**src/rtl/bus_xfer_ctrl.sv**
```systemverilog
// Arbiter and re/we sequencer for the shared 8-bit register bus: IDLE -> XFER -> ACK.
// Define BUS_XFER_RR_EN for round-robin arbitration; fixed priority (lowest index) otherwise.
module bus_xfer_ctrl #(
  parameter int NUM_REQ = 4,
  parameter int NUM_REG = 8,
  parameter int IDX_W   = 3
) (
  input  logic                     clk,
  input  logic                     rst,
  input  logic [NUM_REQ-1:0]       req,
  input  logic [NUM_REQ*IDX_W-1:0] src_idx,
  input  logic [NUM_REQ*IDX_W-1:0] dst_idx,
  output logic [NUM_REG-1:0]       re,
  output logic [NUM_REG-1:0]       we,
  output logic [NUM_REQ-1:0]       gnt,
  output logic                     err,
  output logic                     busy
);

  localparam int WIN_W = (NUM_REQ > 1) ? $clog2(NUM_REQ) : 1;
  localparam logic [IDX_W:0] REG_LIM = (IDX_W+1)'(NUM_REG);

  typedef enum logic [1:0] {
    IDLE = 2'd0,
    XFER = 2'd1,
    ACK  = 2'd2
  } state_t;

  state_t             state;
  state_t             state_nxt;

  logic               any_req;
  logic [WIN_W-1:0]   win_c;
  logic [IDX_W-1:0]   src_c;
  logic [IDX_W-1:0]   dst_c;

  logic [WIN_W-1:0]   win_p0;
  logic [IDX_W-1:0]   src_p0;
  logic [IDX_W-1:0]   dst_p0;
  logic               legal_p0;

  logic [NUM_REG-1:0] re_nxt;
  logic [NUM_REG-1:0] we_nxt;
  logic [NUM_REQ-1:0] gnt_nxt;
  logic               err_nxt;
  logic               busy_nxt;

  function automatic logic move_legal(input logic [IDX_W-1:0] s, input logic [IDX_W-1:0] d);
    return (s != d) && ({1'b0, s} < REG_LIM) && ({1'b0, d} < REG_LIM);
  endfunction

  function automatic logic [NUM_REG-1:0] reg_onehot(input logic [IDX_W-1:0] idx);
    logic [NUM_REG-1:0] v;
    v = '0;
    for (int r = 0; r < NUM_REG; r++) begin
      if (idx == IDX_W'(r)) v[r] = 1'b1;
    end
    return v;
  endfunction

  function automatic logic [NUM_REQ-1:0] req_onehot(input logic [WIN_W-1:0] w);
    logic [NUM_REQ-1:0] v;
    v = '0;
    for (int i = 0; i < NUM_REQ; i++) begin
      if (w == WIN_W'(i)) v[i] = 1'b1;
    end
    return v;
  endfunction

`ifdef BUS_XFER_RR_EN
  logic [WIN_W-1:0]     ptr;
  logic [2*NUM_REQ-1:0] req_dbl;
  logic [NUM_REQ-1:0]   req_rot;
  logic [WIN_W:0]       win_sum;

  // Rotate so the pointer position is bit 0, take the lowest set bit, then un-rotate.
  always_comb begin
    any_req = 1'b0;
    win_sum = '0;
    req_dbl = {req, req} >> ptr;
    req_rot = req_dbl[NUM_REQ-1:0];
    for (int k = 0; k < NUM_REQ; k++) begin
      if (!any_req && req_rot[k]) begin
        any_req = 1'b1;
        win_sum = {1'b0, ptr} + (WIN_W+1)'(k);
      end
    end
    if (win_sum >= (WIN_W+1)'(NUM_REQ)) win_sum = win_sum - (WIN_W+1)'(NUM_REQ);
    win_c = win_sum[WIN_W-1:0];
  end

  always_ff @(posedge clk or negedge rst) begin
    if (!rst) begin
      ptr <= '0;
    end else if (state == ACK) begin
      ptr <= (win_p0 == WIN_W'(NUM_REQ-1)) ? '0 : win_p0 + WIN_W'(1);
    end
  end
`else
  always_comb begin
    any_req = 1'b0;
    win_c   = '0;
    for (int k = 0; k < NUM_REQ; k++) begin
      if (!any_req && req[k]) begin
        any_req = 1'b1;
        win_c   = WIN_W'(k);
      end
    end
  end
`endif

  always_comb begin
    src_c = '0;
    dst_c = '0;
    for (int i = 0; i < NUM_REQ; i++) begin
      if (win_c == WIN_W'(i)) begin
        src_c = src_idx[i*IDX_W +: IDX_W];
        dst_c = dst_idx[i*IDX_W +: IDX_W];
      end
    end
  end

  // Stage p0: winning request captured in IDLE, held through XFER and ACK
  always_ff @(posedge clk) begin
    if (state == IDLE && any_req) begin
      win_p0   <= win_c;
      src_p0   <= src_c;
      dst_p0   <= dst_c;
      legal_p0 <= move_legal(src_c, dst_c);
    end
  end

  always_ff @(posedge clk or negedge rst) begin
    if (!rst) state <= IDLE;
    else      state <= state_nxt;
  end

  always_comb begin
    state_nxt = state;
    re_nxt    = '0;
    we_nxt    = '0;
    gnt_nxt   = '0;
    err_nxt   = 1'b0;
    busy_nxt  = (state != IDLE);
    case (state)
      IDLE: begin
        if (any_req) state_nxt = XFER;
      end
      XFER: begin
        state_nxt = ACK;
        if (legal_p0) begin
          re_nxt = reg_onehot(src_p0);
          we_nxt = reg_onehot(dst_p0);
        end
      end
      ACK: begin
        state_nxt = IDLE;
        gnt_nxt   = req_onehot(win_p0);
        err_nxt   = !legal_p0;
      end
      default: state_nxt = IDLE;
    endcase
  end

  // Output registers: bus enables and handshake lag the state by one cycle
  always_ff @(posedge clk or negedge rst) begin
    if (!rst) begin
      re   <= '0;
      we   <= '0;
      gnt  <= '0;
      err  <= 1'b0;
      busy <= 1'b0;
    end else begin
      re   <= re_nxt;
      we   <= we_nxt;
      gnt  <= gnt_nxt;
      err  <= err_nxt;
      busy <= busy_nxt;
    end
  end

endmodule

```
**config.mk**
```make
export PLATFORM = asap7
export DESIGN_NAME = bus_xfer_ctrl
export DESIGN_NICKNAME = d
export VERILOG_FILES = /design/src/rtl/bus_xfer_ctrl.sv
export SDC_FILE = /design/constraint.sdc
export NUM_CORES = 1
export LEC_CHECK = 0
export BUFFER_PORTS_ARGS = -buffer_cell BUFx4_ASAP7_75t_R
export CORE_ASPECT_RATIO = 1.1
export CORE_MARGIN = 1
export CORE_UTILIZATION = 54
export CORNER = BC
export CTS_BUF_LIST = BUFx4_ASAP7_75t_R
export CTS_CLUSTER_DIAMETER = 30
export CTS_CLUSTER_SIZE = 40
export DETAILED_ROUTE_END_ITERATION = 8
export PLACE_DENSITY = 0.83
export SLEW_MARGIN = 20
export SYNTH_ARGS = -nofsm -noshare
export SYNTH_HDL_FRONTEND = slang
export SYNTH_SLANG_ARGS = --single-unit
```
**constraint.sdc**
```tcl
# times in ps, capacitances in fF
create_clock -name clk -period 240 [get_ports clk]
set_input_delay 60 -clock clk [delete_from_list [all_inputs] [get_ports clk]]
set_output_delay 60 -clock clk [all_outputs]
set_load 3 [all_outputs]
```
# ---- After elaboration in Yosys (flattened, before gate mapping)
# Cells that the tools add are included.
dict set report totals {
  output_inout_bits 22
  in_bits 30
  register_bits 33
  word_cells 91
}
dict set report classes {
  n_eq_ne 24
  n_mux 43
  reduce_logical 14
}
# cell n
set op_table {}
lappend op_table {{$mux W8} 4}
lappend op_table {{$mux W1} 26}
lappend op_table {{$eq A3 B3 Y1 const B} 8}
lappend op_table {{$mux W3} 8}
lappend op_table {{$eq A3 B2 Y1 const B} 4}
lappend op_table {{$eq A2 B2 Y1 const B} 5}
lappend op_table {{$eq A2 B1 Y1 const B} 3}
lappend op_table {{$eq A3 B1 Y1 const B} 2}
lappend op_table {{$logic_not A2 Y1} 3}
lappend op_table {{$logic_not A3 Y1} 2}
lappend op_table {{$mux W2} 3}
lappend op_table {{$logic_and A1 B1 Y1} 4}
lappend op_table {{$logic_not A1 Y1} 4}
lappend op_table {{$mux W4} 1}
lappend op_table {{$pmux W2 S2} 1}
lappend op_table {{$ne A3 B3 Y1} 1}
lappend op_table {{$ne A2 B2 Y1 const B} 1}
lappend op_table {{$reduce_bool A2 Y1} 1}

# ---- Longest topological paths before layout
# Gate-level depths: netlist (run 1).
dict set report logic_depth {
  ltp_word 16
  ltp_mapped 7
  mapped_depth_nobuf 6
}

# ---- Least setup slack after synthesis (run 1)
# OpenSTA, ideal clock, no wires.
dict set report synth_timing {
  path_type {in2reg}
  startpoint {in req[1]}
  endpoint {reg legal_p0}
  path_buffers 1
  t_arrival_ps 195.3
  path_stages 7
  required_ps 224.9
  setup_ps 15.1
  path_slack_ps 29.5
  cell_sequence {BUFx6f NOR2x2 AND3x2 NAND2x1 OA211x2 XOR2x2 OA31x2}
}
dict set report synth_via {
  elab_chain_len 14
  word_cells_on_any_way 25
  cone_classes {eq/ne (4); mux (14); reduce/logical (7)}
}
# element line
set synth_rtl {}
lappend synth_rtl {{start: declaration} 10} ;# input logic [NUM_REQ-1:0] req,
lappend synth_rtl {{$logic_and A1 B1 Y1 *} 104} ;# if (!any_req && req[k]) begin
lappend synth_rtl {{$mux W1} 104}
lappend synth_rtl {{$logic_not A1 Y1} 104}
lappend synth_rtl {{$logic_and A1 B1 Y1} 104}
lappend synth_rtl {{$mux W1} 104}
lappend synth_rtl {{$logic_not A1 Y1} 104}
lappend synth_rtl {{$logic_and A1 B1 Y1} 104}
lappend synth_rtl {{$mux W2} 104}
lappend synth_rtl {{$logic_not A2 Y1} 116} ;# if (win_c == WIN_W'(i)) begin
lappend synth_rtl {{$mux W3 (4 in a row)} 116}
lappend synth_rtl {{$ne A3 B3 Y1} 49} ;# return (s != d) && ({1'b0, s} < REG_LIM) && ({1'b0, d} < REG_LIM);
lappend synth_rtl {{end signal: assignment} 129} ;# legal_p0 <= move_legal(src_c, dst_c);
lappend synth_rtl {{end: declaration} 40} ;# logic legal_p0;
# Every way passes the cells marked *; elsewhere a longest branch is shown, timed or not.
# A chain may end at the register's enable or synchronous reset.

# ---- Worst setup path after layout (run 1)
# Ends and elaborated chain as after synthesis.

==> impl_metrics.csv, run 1 <==
group,metric,value,unit
finish,syn2layout_area_growth,33.50,%
sta,grt_setup_unrepaired,"false",
die,io_pins,52,
setup_path,cp_max_fo,10,
power_and_ir_drop,power_frac_seq,0.429,
sta,fin_worst_skew,2.037,ps
place,port_buffers,51,
synthesis,synthCells,168,
route,drt-wirelength-per-cell,1.220,um
finish,final_cell_mix,"56 x BUFx4, 41 x INVx1, 25 x AND3x1, 24 x DFFASRHQNx1, 24 x TIEHIx1",
sta,drv_slew,0,
place,place_ws,12.70,ps
synthesis,synthFlopType,"DFFASRHQNx1",
finish,drive_gt1_frac,0.3618,
outcome,outcome,"finished, final reports clean",
power_and_ir_drop,p_switching,286.6,uW
clock_tree,clk_pin_slew,14,ps
route,drc,0,
die,placement_rows,25,
sta,tightestPinTransition,44.08,ps
sta,fin_crit,180.1,ps
sta,setup_viol,0,
global_route,overflow,0,
clock_tree,post-cts-setup-buffer-count,0,
route,postRouteWirelength,361,um
setup_path,reg2reg_slack,73,ps
route,dr_total_vias,1574,
synthesis,yosysSeqAreaShare,0.5044,
sta,fin_ws,59.91,ps
sta,finalHoldViolCount,0,
clock_tree,cts_hold_buf,0,
sta,slew_headroom,0.8622,
place,globalplace.congestion,0.4925,
setup_path,crit_type,"in -> reg",
power_and_ir_drop,leakage,0.01586,uW
route,first_pass_iters,2,
clock_tree,root_buffer,"BUFx4",
die,dieHeight,8.881,um
setup_path,critical_path_arrival,213,ps
sta,finalSetupTns,0,ps
synthesis,syn-mean-instance-area,0.1383,um^2
setup_path,worst_setup_path_end_kind,"flop",
synthesis,yosysTopAreaCellShare,0.3915,
clock_tree,clock_path_buffers,2,
clock_tree,insertion_delay,40,ps
place,dp_cells,288,
finish,nets,275,
die,dieWidth,8.255,um
power_and_ir_drop,ir_drop,0.004244,V
setup_path,r2r_end,"we[1]",
die,initial_core_util,0.5545,
finish,layout_commonest_cell,"BUFx4",
setup_path,rr_worst_depth,5,
power_and_ir_drop,powerDensity,24800,nW/um^2
power_and_ir_drop,combPwrFrac,0.418,
route,drt-initial-drc-count,33,
clock_tree,htree_levels,2,
global_route,grt_pass1_wl,617,um
setup_path,startpoint_type,"primary input",
sta,period_share,0.7504,
synthesis,synth_top_area_cell,"DFFASRHQNx1",
synthesis,ys_ff_latch,33,
clock_tree,numCtsBuffers,5,
place,hpwl,315.9,um
finish,final_cells,296,
power_and_ir_drop,switching_share,0.3726,
power_and_ir_drop,power,769.3,uW
route,vias_per_cell,5.318,
clock_tree,cts_tree,"built",
power_and_ir_drop,clock_power_share,0.154,
clock_tree,cts-resized-gates,0,
global_route,grt_start_max_net_pins,25,
global_route,track_usage,0.06694,
clock_tree,cts_sinks,33,
synthesis,synth_area,23.24,um^2
synthesis,async_flop_share,0.7273,
synthesis,ys_warn_count,1,
sta,hold_ws,26.75,ps
synthesis,synth_top_cells_by_area,"DFFASRHQNx1 39%, DFFHQNx1 11%, AND3x1 9.4%",
power_and_ir_drop,p_int,482.7,uW
finish,antenna_cells,0,
synthesis,synth_cell_type_count,28,
job,maxCapViolations,0,
die,core_area,41.92,um^2
global_route,grt_pass1_vias,1486,
min_path,hp-class,"in -> async",
setup_path,reg2reg_from,"state[1]",
die,die_area,73.31,um^2
sta,timing.fmax,5553,MHz
route,postRouteAntennaNets,0,
setup_path,crit_required,273,ps
==> worst max-delay path, stage by stage <==
cell	delay (ps)
BUFx4	24
NOR2x2	15
AND3x2	28
NAND2x1	7
OA211x2	30
XOR2x2	26
OA31x2	20
==> state kept, by name, indices dropped and copies added, names as in the netlist <==
| name | count |
|---|---|
| busy | 1 |
| dst_p0 | 3 |
| err | 1 |
| gnt | 4 |
| legal_p0 | 1 |
| re | 8 |
| src_p0 | 3 |
| state | 2 |
| we | 8 |
| win_p0 | 2 |
==> final cells by class <==
class / count / area (um^2)
repair buffers: 52 / 5.293
inverters: 40 / 1.750
fillers: 215 / 10.89
clock inverters: 3 / 0.1604
multi-input cells: 89 / 9.083
tie cells: 24 / 1.050
clock buffers: 5 / 0.5103
flip-flops and latches: 33 / 11.72
well taps: 50 / 1.458
==> Yosys cell counts (2+ instances only) <==
master and count:
AND2x2 10, AND3x1 25, AND4x2 2, AO21x1 3, AOI21x1 5, AOI22x1 3, BUFx6f 3, DFFASRHQNx1 24
DFFHQNx1 9, INVx1 40, NAND2x1 9, NOR2x1 4, OA211x2 3, OA21x2 8, OAI21x1 2, OR4x1 5
XOR2x2 2
==> cell families (layout without fill, tap and decap cells) <==
| logic type | after synthesis | count (layout) | synth area share |
|---|---|---|---|
| DFF | 33 | 33 | 0.5044 |
| other | 1 | 24 | 0.001882 |
| xor gates and xnor gates | 3 | 3 | 0.02133 |
| AOI/OAI and AO/OA | 26 | 26 | 0.1317 |
| and+or+nand+nor | 60 | 60 | 0.2378 |
| buffers and inverters | 45 | 100 | 0.1029 |
==> metrics by stage <==
step                  util  area (um^2)
global route        0.7402        31.03
detailed placement  0.7242        30.36
global placement    0.7242        30.36
CTS                 0.7402        31.03
floorplan                -        24.25
finish              0.7402        31.03
==> power by group through the flow <==
stage               clock network, uW  logic, uW  registers (uW)
floorplan                           0        245             328
global placement                    0        320             335
detailed placement                  0        322             335
CTS                               120        323             330
global route                      127        337             335
finish                            118        321             330
==> routing by layer <==
metal,vias up,GRT usage,wire [um]
M4,18,0.05188,53
M6,0,0,0
M2,814,0.1048,105
M7,-,0,0
M1,663,-,-
M5,0,0.02881,14
M3,79,0.1429,186
==> worst max path at each step <==
stage / from / to / slack [ps] / cells after the start
2_1_floorplan: req[1] / legal_p0 / 30 / 7
3_3_place_gp: req[1] / legal_p0 / 14 / 7
3_5_place_dp: req[1] / legal_p0 / 13 / 7
4_1_cts: req[1] / legal_p0 / 61 / 7
5_1_grt: req[1] / legal_p0 / 58 / 7
6_report: req[1] / legal_p0 / 60 / 7
Note: power is estimated with default switching activity, not from simulation.
==> run 2: changes to the inputs <==
--- a/config.mk
+++ b/config.mk
@@ -5,16 +5,17 @@
 export SDC_FILE = /design/constraint.sdc
 export NUM_CORES = 1
 export LEC_CHECK = 0
+export ABC_AREA = 1
 export BUFFER_PORTS_ARGS = -buffer_cell BUFx4_ASAP7_75t_R
 export CORE_ASPECT_RATIO = 1.1
 export CORE_MARGIN = 1
-export CORE_UTILIZATION = 54
+export CORE_UTILIZATION = 49
 export CORNER = BC
 export CTS_BUF_LIST = BUFx4_ASAP7_75t_R
 export CTS_CLUSTER_DIAMETER = 30
 export CTS_CLUSTER_SIZE = 40
 export DETAILED_ROUTE_END_ITERATION = 8
-export PLACE_DENSITY = 0.83
+export PLACE_DENSITY = 0.79
 export SLEW_MARGIN = 20
 export SYNTH_ARGS = -nofsm -noshare
 export SYNTH_HDL_FRONTEND = slang
==> constraint.sdc (replaced) <==
# times in ps, capacitances in fF
create_clock -name clk -period 145 [get_ports clk]
set_input_delay 36.25 -clock clk [delete_from_list [all_inputs] [get_ports clk]]
set_output_delay 36.25 -clock clk [all_outputs]
set_load 3 [all_outputs]
==> run 2 against run 1 <==
The flow now finishes with violations (hold timing); global-route usage shrank 1.0 points; first-iteration DRC count shrank 18%; sequential power grew 52%; via count is essentially flat; largest cell class unchanged.
==> impl_metrics.csv, run 2 <==
group,metric,value,unit
synthesis,yosysSeqAreaShare,0.4846,
synthesis,netlist_top_cells_count,"51 x INVx1, 30 x AND3x1, 24 x DFFASRHQNx1, 23 x NOR2x1, 15 x NAND2x1",
synthesis,synthCells,189,
finish,regArea,11.72,um^2
outcome,violations,"hold timing",
finish,largest_registers,"re x8, we x8, gnt x4",
clock_tree,insertion_delay,40,ps
route,vias_per_cell,4.796,
power_and_ir_drop,powerDensity,37670,nW/um^2
finish,antenna_cells,0,
outcome,outcome,"finished, violations left",
sta,grt_setup_unrepaired,"true",
finish,syn2layout_area_growth,37.55,%
clock_tree,htree_levels,2,
global_route,grt-busiest-layer,"M3",
die,dieWidth,8.698,um
die,initial_core_util,0.5188,
finish,final_cell_mix,"52 x BUFx4, 51 x INVx1, 30 x AND3x1, 24 x DFFASRHQNx1, 24 x TIEHIx1",
sta,hold_ws,-0.4007,ps
global_route,use_m3,0.1158,
route,drt-initial-drc-count,27,
place,globalplace.congestion,0.4958,
sta,timing.fmax,7068,MHz
finish,final_cells,328,
setup_path,crit_type,"reg -> out",
die,die_area,81.48,um^2
sta,finalHoldViolCount,1,
clock_tree,cts_tree,"built",
clock_tree,numCtsBuffers,5,
global_route,grt_use_m2,0.09149,
route,first_pass_iters,2,
die,io_pins,52,
sta,tightestPinTransition,47.36,ps
route,drc,0,
synthesis,synth_top_area_cell,"DFFASRHQNx1",
route,postRouteWirelength,347,um
global_route,track_usage,0.05674,
min_path,hp-class,"in -> async",
finish,nets,305,
synthesis,synth_area,24.19,um^2
synthesis,async_flop_share,0.7273,
place,hpwl,312.9,um
sta,fin_ws,3.519,ps
global_route,overflow,0,
power_and_ir_drop,power,1253,uW
setup_path,cp_max_fo,1,
finish,fillerInstances,241,
place,dp_cells,320,
job,maxCapViolations,0,
synthesis,syn-mean-instance-area,0.1280,um^2
synthesis,ys_warn_count,1,
route,dr_total_vias,1573,
global_route,grt_pass1_wl,601,um
synthesis,yosysMostFrequentCell,"INVx1",
place,port_buffers,51,
finish,multi_input_area,9.958,um^2
die,core_area,46.63,um^2
sta,fin_worst_skew,2.389,ps
sta,setup_viol,0,
finish,layout_commonest_cell,"BUFx4",
synthesis,synth_cell_type_count,19,
power_and_ir_drop,leakage,0.01726,uW
synthesis,yosysTopAreaCellShare,0.3761,
setup_path,startpoint_type,"flop",
setup_path,critical_path_arrival,105,ps
sta,drv_slew,0,
clock_tree,clk_pin_slew,14,ps
finish,drive_gt1_frac,0.2717,
clock_tree,root_buffer,"BUFx4",
die,dieHeight,9.368,um
global_route,grt_pass1_vias,1545,
sta,slew_headroom,0.8520,
synthesis,synth_top_cells_by_area,"DFFASRHQNx1 38%, AND3x1 11%, DFFHQNx1 11%",
sta,fin_crit,141.5,ps
global_route,grt_start_max_net_pins,25,
synthesis,ys_ff_latch,33,
clock_tree,clock_path_buffers,2,
route,postRouteAntennaNets,0,
route,drt-wirelength-per-cell,1.058,um
sta,period_share,0.9757,
global_route,use_m4,0.04276,
clock_tree,cts_sinks,33,
setup_path,worst_setup_path_end_kind,"output pin",
setup_path,crit_required,109,ps
power_and_ir_drop,ir_drop,0.008359,V
die,placement_rows,26,
place,place_ws,-32.49,ps
synthesis,synthFlopType,"DFFASRHQNx1",
clock_tree,post-cts-setup-buffer-count,0,
## run 2: cell types whose count changed after synthesis, moves of 6 or more
cell | before | now
INVx1 | 40 | 51
OA21x2 | 8 | 1
NOR2x1 | 4 | 23
NAND2x1 | 9 | 15
AND2x2 | 10 | 3
## run 2: final timing paths
path	startpoint	cells after the start	end	slack, ps
min in group clk	legal_p0	1	err	38
min reg2reg	legal_p0	1	err	38
max reg2reg	state[0]	6	legal_p0	4
max	we[7]	2	we[7]	4
max in group asynchronous	rst	1	gnt[0]	130
min	rst	1	we[4]	-0.4
## run 2: kinds of logic after synthesis
family                    after synthesis  share of synthesized area
other                                   1                   0.001808
DFF                                    33                     0.4846
AOI/OAI and AO/OA                      19                    0.08137
and+or+nand+nor                        81                     0.3207
buffers and inverters                  54                     0.1043
xor gates and xnor gates                1                   0.007233
## run 2: stage by stage
| stage | instance area [um^2] | util | TNS [ps] |
|---|---|---|---|
| floorplan | 25.31 | - | -19.40 |
| global placement | 32.35 | 0.6939 | -177.2 |
| detailed placement | 32.35 | 0.6939 | -185.6 |
| CTS | 33.13 | 0.7104 | 0 |
| global route | 33.27 | 0.7136 | -1.015 |
| finish | 33.27 | 0.7136 | 0 |
## run 2: report_power, final
| part | leakage, uW | internal (uW) | switching, uW |
|---|---|---|---|
| Clock | 0.000565 | 117 | 104 |
| Combinational | 0.0128 | 247 | 285 |
| Sequential | 0.00386 | 428 | 72.9 |
| Total | 0.0173 | 792 | 462 |
## run 2: area by class of cell
| type | count | share of cell area |
|---|---|---|
| Timing Repair Buffer | 58 | 0.1792 |
| Clock buffer | 7 | 0.02147 |
| Sequential cell | 33 | 0.3523 |
| Multi-Input combinational cell | 101 | 0.2993 |
| Inverter | 52 | 0.06880 |
| Tap cell | 52 | 0.04557 |
| Tie cell | 24 | 0.03155 |
| Clock inverter | 1 | 0.001753 |
## run 2: worst max-delay path, cell delays in order, from the launching register on
cell and delay, ps:
DFFASRHQNx1 39, INVx1 7, BUFx4 19
## run 2: layer usage
metal	vias up	routed length, um
M3	70	175
M6	0	0
M2	777	108
M7	-	0
M5	0	13
M1	712	-
M4	14	50
## run 2: repair_timing
action	CTS	global route
hold buffers	0	0
endpoints found under the setup margin	0	9
resized for setup	0	7
==> run 3: changes to the inputs <==
--- a/config.mk
+++ b/config.mk
@@ -6,7 +6,7 @@
 export NUM_CORES = 1
 export LEC_CHECK = 0
 export ABC_AREA = 1
-export BUFFER_PORTS_ARGS = -buffer_cell BUFx4_ASAP7_75t_R
+export BUFFER_PORTS_ARGS = -buffer_cell BUFx2_ASAP7_75t_R
 export CORE_ASPECT_RATIO = 1.1
 export CORE_MARGIN = 1
 export CORE_UTILIZATION = 49
==> run 3 against run 2 <==
The run now ends clean; sequential cell count stayed put; global-route usage is 0.073 points higher; core utilization is 2.7 points lower; routed wire length is 0.86% lower; non-clock buffer count is 4 higher; count of clock-buffer cells in the layout is 2 lower; combinational power is 3% lower; fmax is 1.7% higher; first-iteration DRC count is 48% lower; clock skew is 0.77 ps lower; sequential power hardly changed.
==> impl_metrics.csv, run 3 (same netlist as run 2, synthesis figures left out) <==
group,metric,value,unit
clock_tree,clock_path_buffers,2,
setup_path,crit_type,"reg -> out",
power_and_ir_drop,powerDensity,37730,nW/um^2
setup_path,cp_max_fo,1,
finish,layout_commonest_cell,"INVx1",
min_path,hp-class,"in -> async",
clock_tree,insertion_delay,39,ps
clock_tree,cts_hold_buf,0,
setup_path,slowest_stage,"DFFASRHQNx1",
sta,drv_slew,0,
setup_path,worst_setup_path_end_kind,"output pin",
finish,fillerInstances,266,
clock_tree,htree_levels,2,
clock_tree,cts_tree,"built",
place,globalplace.congestion,0.5099,
finish,syn2layout_area_growth,32.31,%
die,placement_rows,26,
setup_path,crit_path_cell_trace,"INVx1 > BUFx2",
finish,final_cells,332,
sta,fin_worst_skew,1.615,ps
route,postRouteWirelength,344,um
place,port_buffers,51,
die,initial_core_util,0.5188,
finish,drive_gt1_frac,0.2821,
die,core_area,46.63,um^2
place,dp_cells,324,
route,postRouteAntennaNets,0,
sta,setup_viol,0,
route,drt-wirelength-per-cell,1.036,um
clock_tree,root_buffer,"BUFx4",
global_route,overflow,0,
place,hpwl,311.1,um
finish,nets,309,
route,drc,0,
power_and_ir_drop,leakage,0.01552,uW
die,dieWidth,8.698,um
finish,antenna_cells,0,
clock_tree,cts_sinks,33,
outcome,outcome,"finished, final reports clean",
route,first_pass_iters,2,
sta,tightestPinTransition,75.47,ps
setup_path,startpoint_type,"flop",
power_and_ir_drop,ir_drop,0.007244,V
setup_path,critPathBufInv,2,
sta,finalHoldViolCount,0,
finish,utilization,0.6864,
setup_path,crit_family,"flip-flops",
place,place_ws,-31.56,ps
clock_tree,clk_pin_slew,14,ps
global_route,grt_start_max_net_pins,25,
clock_tree,numCtsBuffers,5,
global_route,track_usage,0.05747,
route,dr_total_vias,1568,
sta,timing.fmax,7192,MHz
sta,grt_setup_unrepaired,"false",
global_route,grt_pass1_wl,601,um
die,io_pins,52,
route,drt-initial-drc-count,14,
route,vias_per_cell,4.723,
finish,regArea,11.72,um^2
sta,fin_ws,5.947,ps
sta,fin_crit,139.1,ps
setup_path,max_stage_delay,39,ps
sta,period_share,0.9590,
global_route,grt_pass1_vias,1503,
finish,largest_registers,"re x8, we x8, gnt x4",
finish,multi_input_area,9.958,um^2
setup_path,critical_path_arrival,103,ps
setup_path,path_depth,2,
finish,final_cell_mix,"52 x INVx1, 51 x BUFx2, 30 x AND3x1, 24 x DFFASRHQNx1, 24 x TIEHIx1",
job,maxCapViolations,0,
sta,slew_headroom,0.7642,
setup_path,crit_required,109,ps
die,dieHeight,9.368,um
setup_path,rr_worst_depth,6,
die,die_area,81.48,um^2
run 3: through the flow:
step / cell area [um^2] / power, uW / TNS, ps / hold WS, ps
floorplan: 25.31 / 880.2 / -19.40 / 19.35
global placement: 31.27 / 1010 / -189.5 / 39.61
detailed placement: 31.27 / 1018 / -204.5 / 39.29
CTS: 31.94 / 1208 / 0 / 4.877
global route: 32.00 / 1253 / 0 / 3.965
finish: 32.00 / 1207 / 0 / 3.391
run 3: per-layer routing:
| metal | part of all wire | up-vias | track usage | routed length [um] |
|---|---|---|---|---|
| M7 | 0 | - | 0 | 0 |
| M6 | 0 | 0 | 0 | 0 |
| M5 | 0.044 | 0 | 0.02958 | 15 |
| M4 | 0.10 | 16 | 0.03622 | 36 |
| M3 | 0.49 | 69 | 0.1173 | 169 |
| M2 | 0.35 | 762 | 0.09945 | 122 |
| M1 | - | 721 | - | - |
run 3: where the power goes:
group | internal, uW | leakage [uW] | switching (uW)
logic | 221 | 0.0112 | 292
registers | 428 | 0.00386 | 71.0
clock network | 88.3 | 0.000462 | 106
total | 738 | 0.0155 | 470
run 3: area by class of cell:
type	count	share of cell area
Clock buffer	5	0.01595
Clock inverter	3	0.005011
Inverter	52	0.07153
Multi-Input combinational cell	101	0.3112
Sequential cell	33	0.3663
Tap cell	52	0.04738
Tie cell	24	0.03280
Timing Repair Buffer	62	0.1499
run 3: what timing repair did:
| action | CTS | global route |
|---|---|---|
| hold endpoints to repair | 0 | 0 |
| gates resized for setup | 0 | 1 |
| setup buffers | 0 | 0 |
| setup endpoints to repair | 0 | 5 |
run 3: worst paths after layout:
| path | startpoint | endpoint | slack, ps |
|---|---|---|---|
| setup / recovery | we[7] | we[7] | 6 |
| hold / removal | rst | we[6] | 3 |
| setup reg to reg | state[0] | legal_p0 | 7 |
| hold reg to reg | legal_p0 | err | 37 |
| max in group asynchronous | rst | state[0] | 123 |
| min in group clk | legal_p0 | err | 37 |
